<file path="src/rtl/vga_sync_gen_if.sv">
// Video-side bundle for vga_sync_gen: pixel position, colour in/out, syncs and frame marker.
interface vga_sync_gen_if;
  logic [9:0] col;
  logic [9:0] row;
  logic       valid;
  logic [5:0] rgb_in;
  logic [5:0] rgb_out;
  logic       hsync;
  logic       vsync;
  logic       frame_start;

  modport master (
    output col, row, valid, rgb_out, hsync, vsync, frame_start,
    input  rgb_in
  );

  modport slave (
    input  col, row, valid, rgb_out, hsync, vsync, frame_start,
    output rgb_in
  );
endinterface

</file>
<file path="src/rtl/vga_sync_gen.sv">
// 640x480@60 VGA timing generator with registered colour and sync outputs.
// Define VGA_PIXEL_DIV2_EN to tick pixels on every second clk (50 MHz input clock).
module vga_sync_gen (
  input  logic           clk,
  input  logic           reset,
  vga_sync_gen_if.master vid
);
  localparam logic [9:0] H_VISIBLE    = 10'd640;
  localparam logic [9:0] H_SYNC_START = 10'd656;
  localparam logic [9:0] H_SYNC_END   = 10'd751;
  localparam logic [9:0] H_LAST       = 10'd799;
  localparam logic [9:0] V_VISIBLE    = 10'd480;
  localparam logic [9:0] V_SYNC_START = 10'd490;
  localparam logic [9:0] V_SYNC_END   = 10'd491;
  localparam logic [9:0] V_LAST       = 10'd524;

  logic [9:0] col_r;
  logic [9:0] row_r;
  logic [9:0] col_next_s;
  logic [9:0] row_next_s;
  logic [5:0] rgb_r;
  logic [5:0] rgb_next_s;
  logic       hsync_r;
  logic       vsync_r;
  logic       frame_start_r;
  logic       started_r;
  logic       tick_s;
  logic       valid_s;
  logic       frame_next_s;
  logic       hsync_next_s;
  logic       vsync_next_s;

`ifdef VGA_PIXEL_DIV2_EN
  logic phase_r;

  // Divider toggle: cleared by reset so the first tick lands on the second cycle after release
  always_ff @(posedge clk) begin
    if (reset) begin
      phase_r <= 1'b0;
    end else begin
      phase_r <= ~phase_r;
    end
  end

  assign tick_s = phase_r;
`else
  assign tick_s = 1'b1;
`endif

  assign valid_s = (col_r < H_VISIBLE) && (row_r < V_VISIBLE);

  // Raster advance; the first tick after reset presents (0,0) as the frame start rather than stepping past it
  always_comb begin
    col_next_s   = col_r;
    row_next_s   = row_r;
    frame_next_s = 1'b0;
    if (!started_r) begin
      col_next_s   = 10'd0;
      row_next_s   = 10'd0;
      frame_next_s = 1'b1;
    end else if (col_r == H_LAST) begin
      col_next_s = 10'd0;
      if (row_r == V_LAST) begin
        row_next_s   = 10'd0;
        frame_next_s = 1'b1;
      end else begin
        row_next_s = row_r + 10'd1;
      end
    end else begin
      col_next_s = col_r + 10'd1;
    end
  end

  // Colour/sync stage decoded from the current position, registered one slot later
  always_comb begin
    rgb_next_s   = 6'b000000;
    hsync_next_s = 1'b1;
    vsync_next_s = 1'b1;
    if (started_r) begin
      rgb_next_s   = valid_s ? vid.rgb_in : 6'b000000;
      hsync_next_s = ~((col_r >= H_SYNC_START) && (col_r <= H_SYNC_END));
      vsync_next_s = ~((row_r >= V_SYNC_START) && (row_r <= V_SYNC_END));
    end else begin
      rgb_next_s = 6'b000000;
    end
  end

  // State and output registers; reset wins over a coincident tick, and non-tick cycles hold
  always_ff @(posedge clk) begin
    if (reset) begin
      col_r         <= 10'd0;
      row_r         <= 10'd0;
      rgb_r         <= 6'b000000;
      hsync_r       <= 1'b1;
      vsync_r       <= 1'b1;
      frame_start_r <= 1'b0;
      started_r     <= 1'b0;
    end else if (tick_s) begin
      col_r         <= col_next_s;
      row_r         <= row_next_s;
      rgb_r         <= rgb_next_s;
      hsync_r       <= hsync_next_s;
      vsync_r       <= vsync_next_s;
      frame_start_r <= frame_next_s;
      started_r     <= 1'b1;
    end
  end

  assign vid.col         = col_r;
  assign vid.row         = row_r;
  assign vid.valid       = valid_s;
  assign vid.rgb_out     = rgb_r;
  assign vid.hsync       = hsync_r;
  assign vid.vsync       = vsync_r;
  assign vid.frame_start = frame_start_r;
endmodule

</file>
<file path="src/flat_wrapper.sv">
// flat-port wrapper written by rule: the top's interface ports become plain ports
module vga_sync_gen_flat 
  (clk, reset, vid_col, vid_row, vid_valid, vid_rgb_out, vid_hsync, vid_vsync, vid_frame_start, vid_rgb_in);
  vga_sync_gen_if vid_i ();
  input  logic clk;
  input  logic reset;
  output wire logic [$bits(vid_i.col)-1:0] vid_col;
  output wire logic [$bits(vid_i.row)-1:0] vid_row;
  output wire logic [$bits(vid_i.valid)-1:0] vid_valid;
  output wire logic [$bits(vid_i.rgb_out)-1:0] vid_rgb_out;
  output wire logic [$bits(vid_i.hsync)-1:0] vid_hsync;
  output wire logic [$bits(vid_i.vsync)-1:0] vid_vsync;
  output wire logic [$bits(vid_i.frame_start)-1:0] vid_frame_start;
  input wire logic [$bits(vid_i.rgb_in)-1:0] vid_rgb_in;
  assign vid_col = vid_i.col;
  assign vid_row = vid_i.row;
  assign vid_valid = vid_i.valid;
  assign vid_rgb_out = vid_i.rgb_out;
  assign vid_hsync = vid_i.hsync;
  assign vid_vsync = vid_i.vsync;
  assign vid_frame_start = vid_i.frame_start;
  assign vid_i.rgb_in = vid_rgb_in;
  vga_sync_gen u_core (.clk(clk), .reset(reset), .vid(vid_i));
endmodule
</file>
<file path="config.mk">
export PLATFORM = ihp-sg13g2
export DESIGN_NAME = vga_sync_gen_flat
export DESIGN_NICKNAME = d
export VERILOG_FILES = /design/src/rtl/vga_sync_gen_if.sv /design/src/rtl/vga_sync_gen.sv /design/src/flat_wrapper.sv
export SDC_FILE = /design/constraint.sdc
export NUM_CORES = 1
export LEC_CHECK = 0
export BUFFER_PORTS_ARGS = -buffer_cell sg13g2_buf_4
export CORE_UTILIZATION = 35
export CTS_BUF_LIST = sg13g2_buf_8
export DETAILED_ROUTE_END_ITERATION = 12
export SLEW_MARGIN = 0
export SYNTH_ARGS = -nofsm -noshare
export SYNTH_HDL_FRONTEND = slang
export SYNTH_SLANG_ARGS = --single-unit
</file>
<file path="constraint.sdc">
create_clock -name clk -period 2.1 [get_ports clk]
set_input_delay 0.21 -clock clk [delete_from_list [all_inputs] [get_ports clk]]
set_output_delay 0.21 -clock clk [all_outputs]
set_load 0.1 [all_outputs]
</file>
[Word-level counts from Yosys, hierarchy flattened]
Cells that the tools add are included.
Word-level totals
  register bits after elaboration: 30
  latch bits: 0
  output and inout bits: 30
  ROM bits: 0
  memories kept: 0
  input port bits: 8
  memory bits (writable): 0
Cells by class
  mux-type cells: 5
  magnitude comparators: 6
  shift-type cells: 0
  add/subtract/negate cells: 2
  reduce and logical (&&, ||, !) cells: 6
  equal/unequal tests: 2
  multipliers: 0
  bitwise gates (word level): 4
  divide/modulo/power cells: 0
Operator list (count)
  adder 10 x 1 -> 10 bit, second input constant: 2
  == test 10 bit, second input constant: 2
  >= comparator 10 bit, second input constant: 1
  >= comparator 10 x 9 -> 1 bit, second input constant: 1
  less-or-equal comparator 10 bit, second input constant: 1
  less-or-equal comparator 10 x 9 -> 1 bit, second input constant: 1
  less-than comparator 10 bit, second input constant: 1
  less-than comparator 10 x 9 -> 1 bit, second input constant: 1
  two-way mux 10 bit: 1
  OR reduction 3 bit: 2
  two-way mux 1 bit: 4
  inverter 1 bit: 4
  logical AND 1 bit: 3
  OR reduction 2 bit: 1

[Logic depth before layout (Yosys ltp)]
Gate-level depths: netlist (run 1).
  word-level depth: 4
  mapped depth: 6

[Worst setup path before layout (run 1)]
No wires, ideal clock.
  kind: reg-to-output
  start: register u_core.col_r[8] (netlist: u_core.vid.col[8])
  end: output vid_valid
  data required time: 1.890 ns
  arrival time: 1.305 ns
  cell stages (with the launch flop): 4
  setup slack: 0.585 ns
  path through: dfrbpq_1 o21ai_1 nand2_1 nor2_1
On the way
  word-level cells in the longest chain between the ends: 2
RTL lines
  from (decl): RTL line vga_sync_gen.sv:17  | logic [9:0] col_r;
  from (signal assigned): RTL line vga_sync_gen.sv:99  | col_r <= col_next_s;
  less-than comparator 10 bit: RTL line vga_sync_gen.sv:50  | assign valid_s = (col_r < H_VISIBLE) && (row_r < V_VISIBLE);
  logical AND 1 bit: RTL line vga_sync_gen.sv:50
  to (decl): RTL line flat_wrapper.sv:9  | output wire logic [$bits(vid_i.valid)-1:0] vid_valid;
Every way passes these cells.

[Worst setup path in the final report (run 1)]
  start: register u_core.col_r[0] (netlist: u_core.vid.col[0])
  end: register u_core.row_r[4] (netlist: u_core.vid.row[4])
On the way
  word-level cells in the longest chain between the ends: 1
RTL lines
  == test 10 bit: RTL line vga_sync_gen.sv:61  | end else if (col_r == H_LAST) begin
  to (signal assigned): RTL line vga_sync_gen.sv:100  | row_r <= row_next_s;
  to (decl): RTL line vga_sync_gen.sv:18  | logic [9:0] row_r;
Every way passes these cells.
A chain may end at the register's enable or synchronous reset.

==> parameters.txt, run 1 <==
Parameter                              Value

Worst setup path
  Nature of the critical path startpoint    flip-flop
  Worst Path Class, Setup    flip-flop to flip-flop
  CP required    between 2000 and 2500 ps
  CP Max Fanout    8
  Worst path arrival time    ~1300 ps
  Capturing element type of the critical path    flip-flop

STA
  Setup Viol. Count Final    0
  Unrepaired setup endpoints after global routing    no
  Endpoints failing hold    0
  Max frequency    803.6 MHz
  Pins over their fanout limit    0
  Number of max-slew violations in the final report    0
  Sum Neg Setup Slack    0 ps
  Crit path time final    between 1000 and 1500 ps
  Post-Route Skew    1.916 ps
  Slew at the pin closest to its max-slew limit    318.6 ps
  Worst-case headroom to the max-slew limit    ~87%
  Period utilization    59.26%

Global route
  Largest net degree at the start of global routing    9
  Vias in the first global route    1117
  GRT Overall Usage    between 4 and 5%
  First-pass GRT wire length    around 7100 µm
  Overflow after GRT    0
  Initial antenna violation count    0

Logic synthesis
  Synth Area per Inst    18.44 µm²
  Gate Count Post-Synth    140
  Flip-flop and latch count after synthesis    30
  Cells taking the most area after synthesis    dfrbpq_1, nor2_1, nand4_1
  Area of the mapped netlist    2582 µm²
  Primary FF master, synth    dfrbpq_1
  Cell with the most instances after synthesis    dfrbpq_1
  Cell taking the most area after synthesis    dfrbpq_1
  Number of distinct library cells after synthesis    28
  Ys Warns    1
  Share of the synthesized area in the top cell type    56.92%
  Post-synth top cells    dfrbpq_1, nor2_1
  Sequential share of the synthesized area    between 50% and 60%

Floorplanning
  Effective utilization at floorplan    about 36%
  Std cell rows    22
  Horizontal extent of the die    120.9 µm
  IO Count    38
  Placeable Area    approximately 7100 µm²
  Die Outline Area    14610 µm²
  Tap cell instance count    0
  Die height    120.9 µm

CTS
  Cell chosen for the clock root    buf_8
  # Post-CTS Setup Buffers    0
  Hold bufs inserted after CTS    0
  Clk slew on worst S/H paths    20 ps
  CTS tree    done
  CTS Sinks    30
  Worst skew pair latency    170 ps
  Clock buffer depth    2
  Clock buffers created by TritonCTS    9
  Gates resized, CTS repair    0
  H-tree lvl count    3

Final layout
  Final nets    ~220
  Filler cell count in the final layout    430
  Area growth from synthesis to layout    35.84%
  Antenna diode instance count    0
  Fraction of layout instances using a drive strength above 1    between 20 and 25%

Detailed routing
  Metal4 WL    26 µm
  Highest routed layer    Metal4
  Total number of vias    1089
  TritonRoute pass-1 iters    4
  Residual DRC count    0
  Iter 0 DRT Violations    52
  Vias per Instance    5.089
  WL/cell    between 20 and 25 µm
  Antenna violation net count after detailed routing    0
  Metal3 wire length    2017 µm
  Metal2 Wirelength    about 2400 µm
  Final wirelength    about 4400 µm

Job
  Maximum capacitance violations    0

Pwr
  Final Total Pwr    1.317 mW
  Power Dens Cells    375.4 nW/µm²
  Static leakage    between 200 and 250 nW
  Maximum ir drop on the vdd rail    4.761 mV

Placement
  Post-DP HPWL    3426 µm
  Count of buffers from port buffering    37
  Placer's final routability congestion estimate    0.4824

Status
  Result of the run    finished, final reports clean

Hold path
  Worst hold path class    primary input to flip-flop
## cell usage in the layout (no fill, tap or decap), types with 2 or more instances in the layout
master / n
a21oi_1: 8
and2_1: 7
and4_1: 2
buf_1: 2
buf_4: 37
buf_8: 9
dfrbpq_1: 30
inv_1: 8
nand2_1: 8
nand3_1: 7
nand3b_1: 2
nand4_1: 8
nor2_1: 14
nor2b_1: 3
nor3_1: 2
nor4_1: 2
o21ai_1: 8
or2_1: 2
or3_1: 6
or4_1: 2
tiehi: 30
xnor2_1: 6
xor2_1: 6
## path summary, 6_finish.rpt
| check | startpoint | end | slack, ps | cells past startpoint |
|---|---|---|---|---|
| max | u_core.vid.col[0] | u_core.vid.row[4] | 860 | 4 |
| min | reset | u_core.vid.frame_start | 170 | 2 |
| max reg2reg | u_core.vid.col[0] | u_core.vid.row[4] | 860 | 4 |
| min reg2reg | u_core.started_r | u_core.vid.frame_start | 290 | 1 |
## stage by stage
step	hold slack [ps]	utilization [%]	instance area (µm²)	cells	setup slack, ps
finish	170.6	49.36	3507	214	855.5
global route	157.5	49.36	3507	214	766.2
global placement	278.6	46.22	3284	203	898.9
detailed placement	287.1	46.22	3284	203	868.3
floorplan	257.8	-	2792	169	585.3
CTS	166.6	49.36	3507	214	855.5
## critical path: stages, from the launching register on
cell and delay, ps:
dfrbpq_1 240, nand4_1 270, or4_1 370, or3_1 170, a21oi_1 70
## cell type report
type	instances	area [µm²]	area share, %
clock buffers	9	212.3	6.053
clock inverters	2	10.89	0.3104
inverters	6	32.66	0.9312
multi-input cells	98	1012	28.87
flip-flops and latches	30	1470	41.90
tie cells	30	217.7	6.208
repair buffers	39	551.6	15.73
## sequential cells by signal, indices dropped and copies added (netlist names)
register                count
u_core.started_r            1
u_core.vid.col             10
u_core.vid.frame_start      1
u_core.vid.hsync            1
u_core.vid.rgb_out          6
u_core.vid.row             10
u_core.vid.vsync            1
## where the power goes
part	switching (mW)	internal (mW)
clock	0.165	0.316
combinational	0.0390	0.0166
sequential	0.00305	0.777
total	0.207	1.11
## metal layers
layer	vias to the layer above	global-route usage, %
Metal1	626	-
Metal2	456	11.84
Metal3	7	7.365
Metal4	0	0
Metal5	-	0
## kinds of logic after synthesis
logic type | Yosys count | share of synthesized area (%)
other | 1 | 0.2811
AND/OR/NAND/NOR | 69 | 26.35
XOR/XNOR | 12 | 6.746
buffers and inverters | 11 | 3.584
flip-flops | 30 | 56.92
AO/OA/AOI/OAI | 17 | 6.114
No activity file was read; power rests on OpenSTA's default activity.
==> inputs of run 2 (changes only) <==
==> constraint.sdc (replaced) <==
create_clock -name clk -period 1.3 [get_ports clk]
set_input_delay 0.13 -clock clk [delete_from_list [all_inputs] [get_ports clk]]
set_output_delay 0.13 -clock clk [all_outputs]
set_load 0.1 [all_outputs]
==> run 2 against run 1 <==
Clock-buffer cell count unchanged. Sequential cell count unchanged. Clock skew increased by 1.7 ps. Via count increased by 2.6%. Power increased by 63%. Clock power increased by 66%. Design area increased by 2.1%. Sequential power increased by 62%. Critical path depth unchanged. Die area unchanged. Non-clock buffer count increased by 4. Critical path type unchanged. Largest power group unchanged.
==> parameters.txt, run 2 (synthesized netlist as in run 1, its figures left out) <==
Parameter                              Value

Status
  Result of the run    finished, final reports clean

Pwr
  Static leakage    238.3 nW
  Final Total Pwr    2.152 mW
  Power Dens Cells    600.8 nW/µm²
  Maximum ir drop on the vdd rail    7.383 mV

Worst setup path
  CP required    1340 ps
  Worst Path Class, Setup    flip-flop to flip-flop
  CP Max Fanout    8
  FF-to-FF Start    u_core.vid.col[0]
  Delay of the slowest cell on the worst path    between 300 and 400 ps
  Slowest cell on the critical path    or4_1
  Nature of the critical path startpoint    flip-flop
  Cells along the critical path    nand4_1 -> or4_1 -> or3_1 -> a21oi_1
  R2R Setup Slk    140 ps
  Capturing element type of the critical path    flip-flop
  Depth of the worst register-to-register path    4
  Reg2reg end    u_core.vid.row[4]
  Worst path arrival time    1200 ps

Floorplanning
  IO Count    38
  Die height    120.9 µm
  Die Outline Area    14610 µm²
  Placeable Area    7105 µm²
  Effective utilization at floorplan    between 30% and 40%
  Std cell rows    22
  Tap cell instance count    0
  Horizontal extent of the die    between 100 and 150 µm

Placement
  Post-DP HPWL    3478 µm
  Placer's final routability congestion estimate    0.4664
  Cell area after placement    3331 µm²
  Count of buffers from port buffering    37
  Worst setup timing slack at the placement stage    151.9 ps

STA
  Worst-case headroom to the max-slew limit    87.41%
  Crit path time final    1158 ps
  Setup ws final    roughly 140 ps
  Sum Neg Setup Slack    0 ps
  Unrepaired setup endpoints after global routing    no
  Worst hold slack    92.19 ps
  Post-Route Skew    3.576 ps
  Slew at the pin closest to its max-slew limit    315.7 ps
  Number of max-slew violations in the final report    0
  Period utilization    89.06%
  Max frequency    between 800 and 900 MHz
  Setup Viol. Count Final    0
  Endpoints failing hold    0
  Pins over their fanout limit    0

Detailed routing
  Vias per Instance    ~5
  Metal4 WL    43 µm
  WL/cell    ~20 µm
  Metal3 wire length    2125 µm
  Antenna violation net count after detailed routing    0
  Metal2 Wirelength    2291 µm
  Highest routed layer    Metal4
  Residual DRC count    0
  Iter 0 DRT Violations    40
  Total number of vias    1117
  TritonRoute pass-1 iters    6
  Final wirelength    4461 µm

Global route
  GRT Overall Usage    4.609%
  Largest net degree at the start of global routing    9
  Initial antenna violation count    0
  Overflow after GRT    0
  First-pass GRT wire length    7012 µm
  Vias in the first global route    1119

CTS
  H-tree lvl count    3
  Clock buffer depth    2
  Worst skew pair latency    170 ps
  # Post-CTS Setup Buffers    0
  CTS Sinks    30
  Clk slew on worst S/H paths    about 30 ps
  CTS tree    done
  Cell chosen for the clock root    buf_8
  Hold bufs inserted after CTS    0
  Gates resized, CTS repair    0
  Clock buffers created by TritonCTS    9

Hold path
  Hold Startpoint    reset
  Worst min-delay path endpoint    u_core.vid.frame_start
  Worst hold path class    primary input to flip-flop
  Hold Path Depth    2

Final layout
  Antenna diode instance count    0
  Final nets    226
  Filler cell count in the final layout    430
  Fraction of layout instances using a drive strength above 1    a little over a quarter
  Most frequent cells in the layout    buf_4, tiehi, dfrbpq_1
  Most common cell after layout, fill and taps aside    buf_4
  Non-Filler Cell Area, Final    roughly 3600 µm²
  Area growth from synthesis to layout    38.72%

Job
  Maximum capacitance violations    0
run 2: cell count changes in the layout (fill, tap and decap cells not counted):
cell,delta
dfrbpq_1,-8
dfrbpq_2,+8
inv_1,+5
buf_1,+4
nor2_1,-1
nor2_2,+1
run 2: how the worst max path moves through the flow:
stage,startpoint,endpoint,cells past startpoint
floorplan,u_core.vid.row[4],u_core.vid.row[8],4
global placement,u_core.vid.col[0],u_core.vid.row[4],4
detailed placement,u_core.vid.col[0],u_core.vid.row[4],4
CTS,u_core.vid.col[0],u_core.vid.row[4],4
global route,u_core.vid.col[0],u_core.vid.row[2],4
finish,u_core.vid.col[0],u_core.vid.row[4],4
run 2: stage by stage:
stage	utilization, %	std cells
3_5_place_dp	46.88	207
5_1_grt	50.41	223
4_1_cts	50.41	223
6_report	50.41	223
3_3_place_gp	46.88	207
2_1_floorplan	-	169
run 2: layout make-up:
type	instances	area (µm²)	area share (%)
tie	30	217.7	6.079
sequential	30	1484	41.44
timing repair buffer	43	580.6	16.21
multi-input combinational	98	1016	28.37
clock buffer	9	212.3	5.927
clock inverter	7	38.10	1.064
inverter	6	32.66	0.9119
run 2: layer usage:
metal / up-vias / global-route usage [%]
Metal1: 642 / -
Metal5: - / 0
Metal3: 12 / 8.191
Metal2: 463 / 10.47
Metal4: 0 / 0
run 2: worst max-delay path, delay by kind of cell (launching register included):
kind | cells | cell delay, ps
and+or+nand+nor | 3 | 740
AOI/OAI and AO/OA | 1 | 70
DFF | 1 | 210
run 2: report_power, final:
group / internal (mW) / switching, mW
logic: 0.0272 / 0.0631
clock network: 0.523 / 0.277
registers: 1.26 / 0.00503
total: 1.81 / 0.345
==> inputs of run 3 (changes only) <==
--- a/config.mk
+++ b/config.mk
@@ -6,7 +6,7 @@
 export NUM_CORES = 1
 export LEC_CHECK = 0
 export BUFFER_PORTS_ARGS = -buffer_cell sg13g2_buf_4
-export CORE_UTILIZATION = 35
+export CORE_UTILIZATION = 40
 export CTS_BUF_LIST = sg13g2_buf_8
 export DETAILED_ROUTE_END_ITERATION = 12
 export SLEW_MARGIN = 0
==> run 3 against run 2 <==
Global-route usage grew 0.60 points. Design area shrank 0.61%. Critical path depth is the same. Utilization grew 8.7 points. First-iteration DRC count grew 110%. Fmax shrank 2.0%. Highest routed layer unchanged.
==> parameters.txt, run 3 (synthesized netlist as in run 1, its figures left out) <==
Parameter                              Value

Worst setup path
  Nature of the critical path startpoint    flip-flop
  FF-to-FF Start    u_core.vid.col[0]
  Cells along the critical path    nand4_1 -> or4_1 -> or3_1 -> a21oi_1
  R2R Setup Slk    approximately 120 ps
  Worst path arrival time    between 1000 and 1500 ps
  Slowest cell on the critical path    or4_1
  Worst Path Class, Setup    flip-flop to flip-flop
  Capturing element type of the critical path    flip-flop
  CP required    1340 ps
  Reg2reg end    u_core.vid.row[3]
  Critical Path End    u_core.vid.row[3]
  Critical path launch point    u_core.vid.col[0]
  Depth of the worst register-to-register path    4
  CP Max Fanout    8
  Delay of the slowest cell on the worst path    about 370 ps

Final layout
  Most frequent cells in the layout    buf_4, tiehi, dfrbpq_1
  Fraction of layout instances using a drive strength above 1    26.36%
  Antenna diode instance count    0
  Area growth from synthesis to layout    37.88%
  Most common cell after layout, fill and taps aside    buf_4
  Final nets    between 200 and 250
  Final Non-Filler Cells    220

Pwr
  Fraction of power consumed by combinational cells    4.2%
  Sequential share of power    between 50% and 60%
  Static leakage    174.3 nW
  Cell internal pwr    ~1.8 mW
  Power share of the clock group    37.0%
  P_sw    0.3409 mW
  Maximum ir drop on the vdd rail    4.161 mV
  Power Dens Cells    603.3 nW/µm²
  Final Total Pwr    around 2.1 mW
  Switching part of the total    15.87%

Global route
  GRT Overall Usage    5.207%
  Vias in the first global route    between 1k and 1.5k
  Largest net degree at the start of global routing    9
  Initial antenna violation count    0
  Overflow after GRT    0
  First-pass GRT wire length    just under 8000 µm

Floorplanning
  Die Outline Area    ~13000 µm²
  Tap cell instance count    0
  Effective utilization at floorplan    a little over two fifths
  Die height    115.3 µm
  Std cell rows    20
  IO Count    38
  Horizontal extent of the die    ~120 µm
  Placeable Area    6024 µm²

CTS
  Cell chosen for the clock root    buf_8
  Worst skew pair latency    160 ps
  CTS Sinks    30
  # Post-CTS Setup Buffers    0
  CTS tree    done
  Clock buffer depth    2
  H-tree lvl count    3
  Hold bufs inserted after CTS    0
  Gates resized, CTS repair    0
  Clock buffers created by TritonCTS    9
  Clk slew on worst S/H paths    30 ps

Detailed routing
  Final wirelength    4639 µm
  Vias per Instance    5.191
  Total number of vias    1142
  Iter 0 DRT Violations    84
  Residual DRC count    0
  Antenna violation net count after detailed routing    0
  WL/cell    21.09 µm
  TritonRoute pass-1 iters    4

Placement
  Count of buffers from port buffering    37
  Worst setup timing slack at the placement stage    132.8 ps
  Number of placed instances, taps included    a little over 200
  Post-DP HPWL    around 3600 µm
  Placer's final routability congestion estimate    0.4994

STA
  Setup ws final    119.0 ps
  Crit path time final    1181 ps
  Number of max-slew violations in the final report    0
  Pins over their fanout limit    0
  Worst-case headroom to the max-slew limit    between 80% and 90%
  Post-Route Skew    2.535 ps
  Unrepaired setup endpoints after global routing    no
  Max frequency    846.7 MHz
  Endpoints failing hold    0
  Setup Viol. Count Final    0
  Sum Neg Setup Slack    0 ps
  Period utilization    between 90% and 100%
  Slew at the pin closest to its max-slew limit    307.6 ps

Hold path
  Worst hold path class    primary input to flip-flop

Job
  Maximum capacitance violations    0

Status
  Result of the run    finished, final reports clean
run 3: cell count changes in the layout (fill, tap and decap cells not counted):
cell,delta
buf_1,-3
run 3: how the worst min path moves through the flow:
| stage | depth (start not counted) | slack [ps] | endpoint | startpoint |
|---|---|---|---|---|
| final | 2 | 90 | u_core.vid.frame_start | reset |
| after detailed placement | 2 | 260 | u_core.vid.frame_start | reset |
| after floorplan | 1 | 180 | u_core.vid.frame_start | reset |
| after global routing | 2 | 80 | u_core.vid.frame_start | reset |
| after CTS | 2 | 90 | u_core.vid.frame_start | reset |
| after global placement | 2 | 260 | u_core.vid.frame_start | reset |
run 3: power groups by stage:
stage                     registers, mW  logic, mW  clock network, mW
final                              1.26     0.0910              0.795
after global placement             1.27     0.0899                  0
after detailed placement           1.27     0.0905                  0
after CTS                          1.26     0.0907              0.817
after global routing               1.26     0.0979              0.856
after floorplan                    1.31     0.0228                  0
run 3: cell type report:
type | count | area [µm²]
clock buffers | 9 | 212.3
tie cells | 30 | 217.7
clock inverters | 7 | 38.10
fillers | 332 | 2464
flip-flops and latches | 30 | 1484
repair buffers | 40 | 558.8
multi-input cells | 98 | 1016
inverters | 6 | 32.66
run 3: routing by layer:
layer   GRT usage, %  vias up  wire, µm
Metal5             0        -         0
Metal3         7.912        4      2050
Metal1             -      633         -
Metal2         13.66      505      2572
Metal4             0        0        16
run 3: through the flow:
stage / util, % / hold slack (ps) / cell area (µm²)
6_report: 59.10 / 90.31 / 3560
5_1_grt: 59.10 / 83.33 / 3560
4_1_cts: 59.10 / 86.40 / 3560
3_5_place_dp: 54.94 / 261.3 / 3309
3_3_place_gp: 54.94 / 261.1 / 3309
2_1_floorplan: - / 182.7 / 2811
run 3: critical path: cells and delay by family, from the launching register on:
| kind | cells | cell delay [ps] |
|---|---|---|
| AOI/OAI and AO/OA | 1 | 70 |
| DFF | 1 | 220 |
| and+or+nand+nor | 3 | 770 |
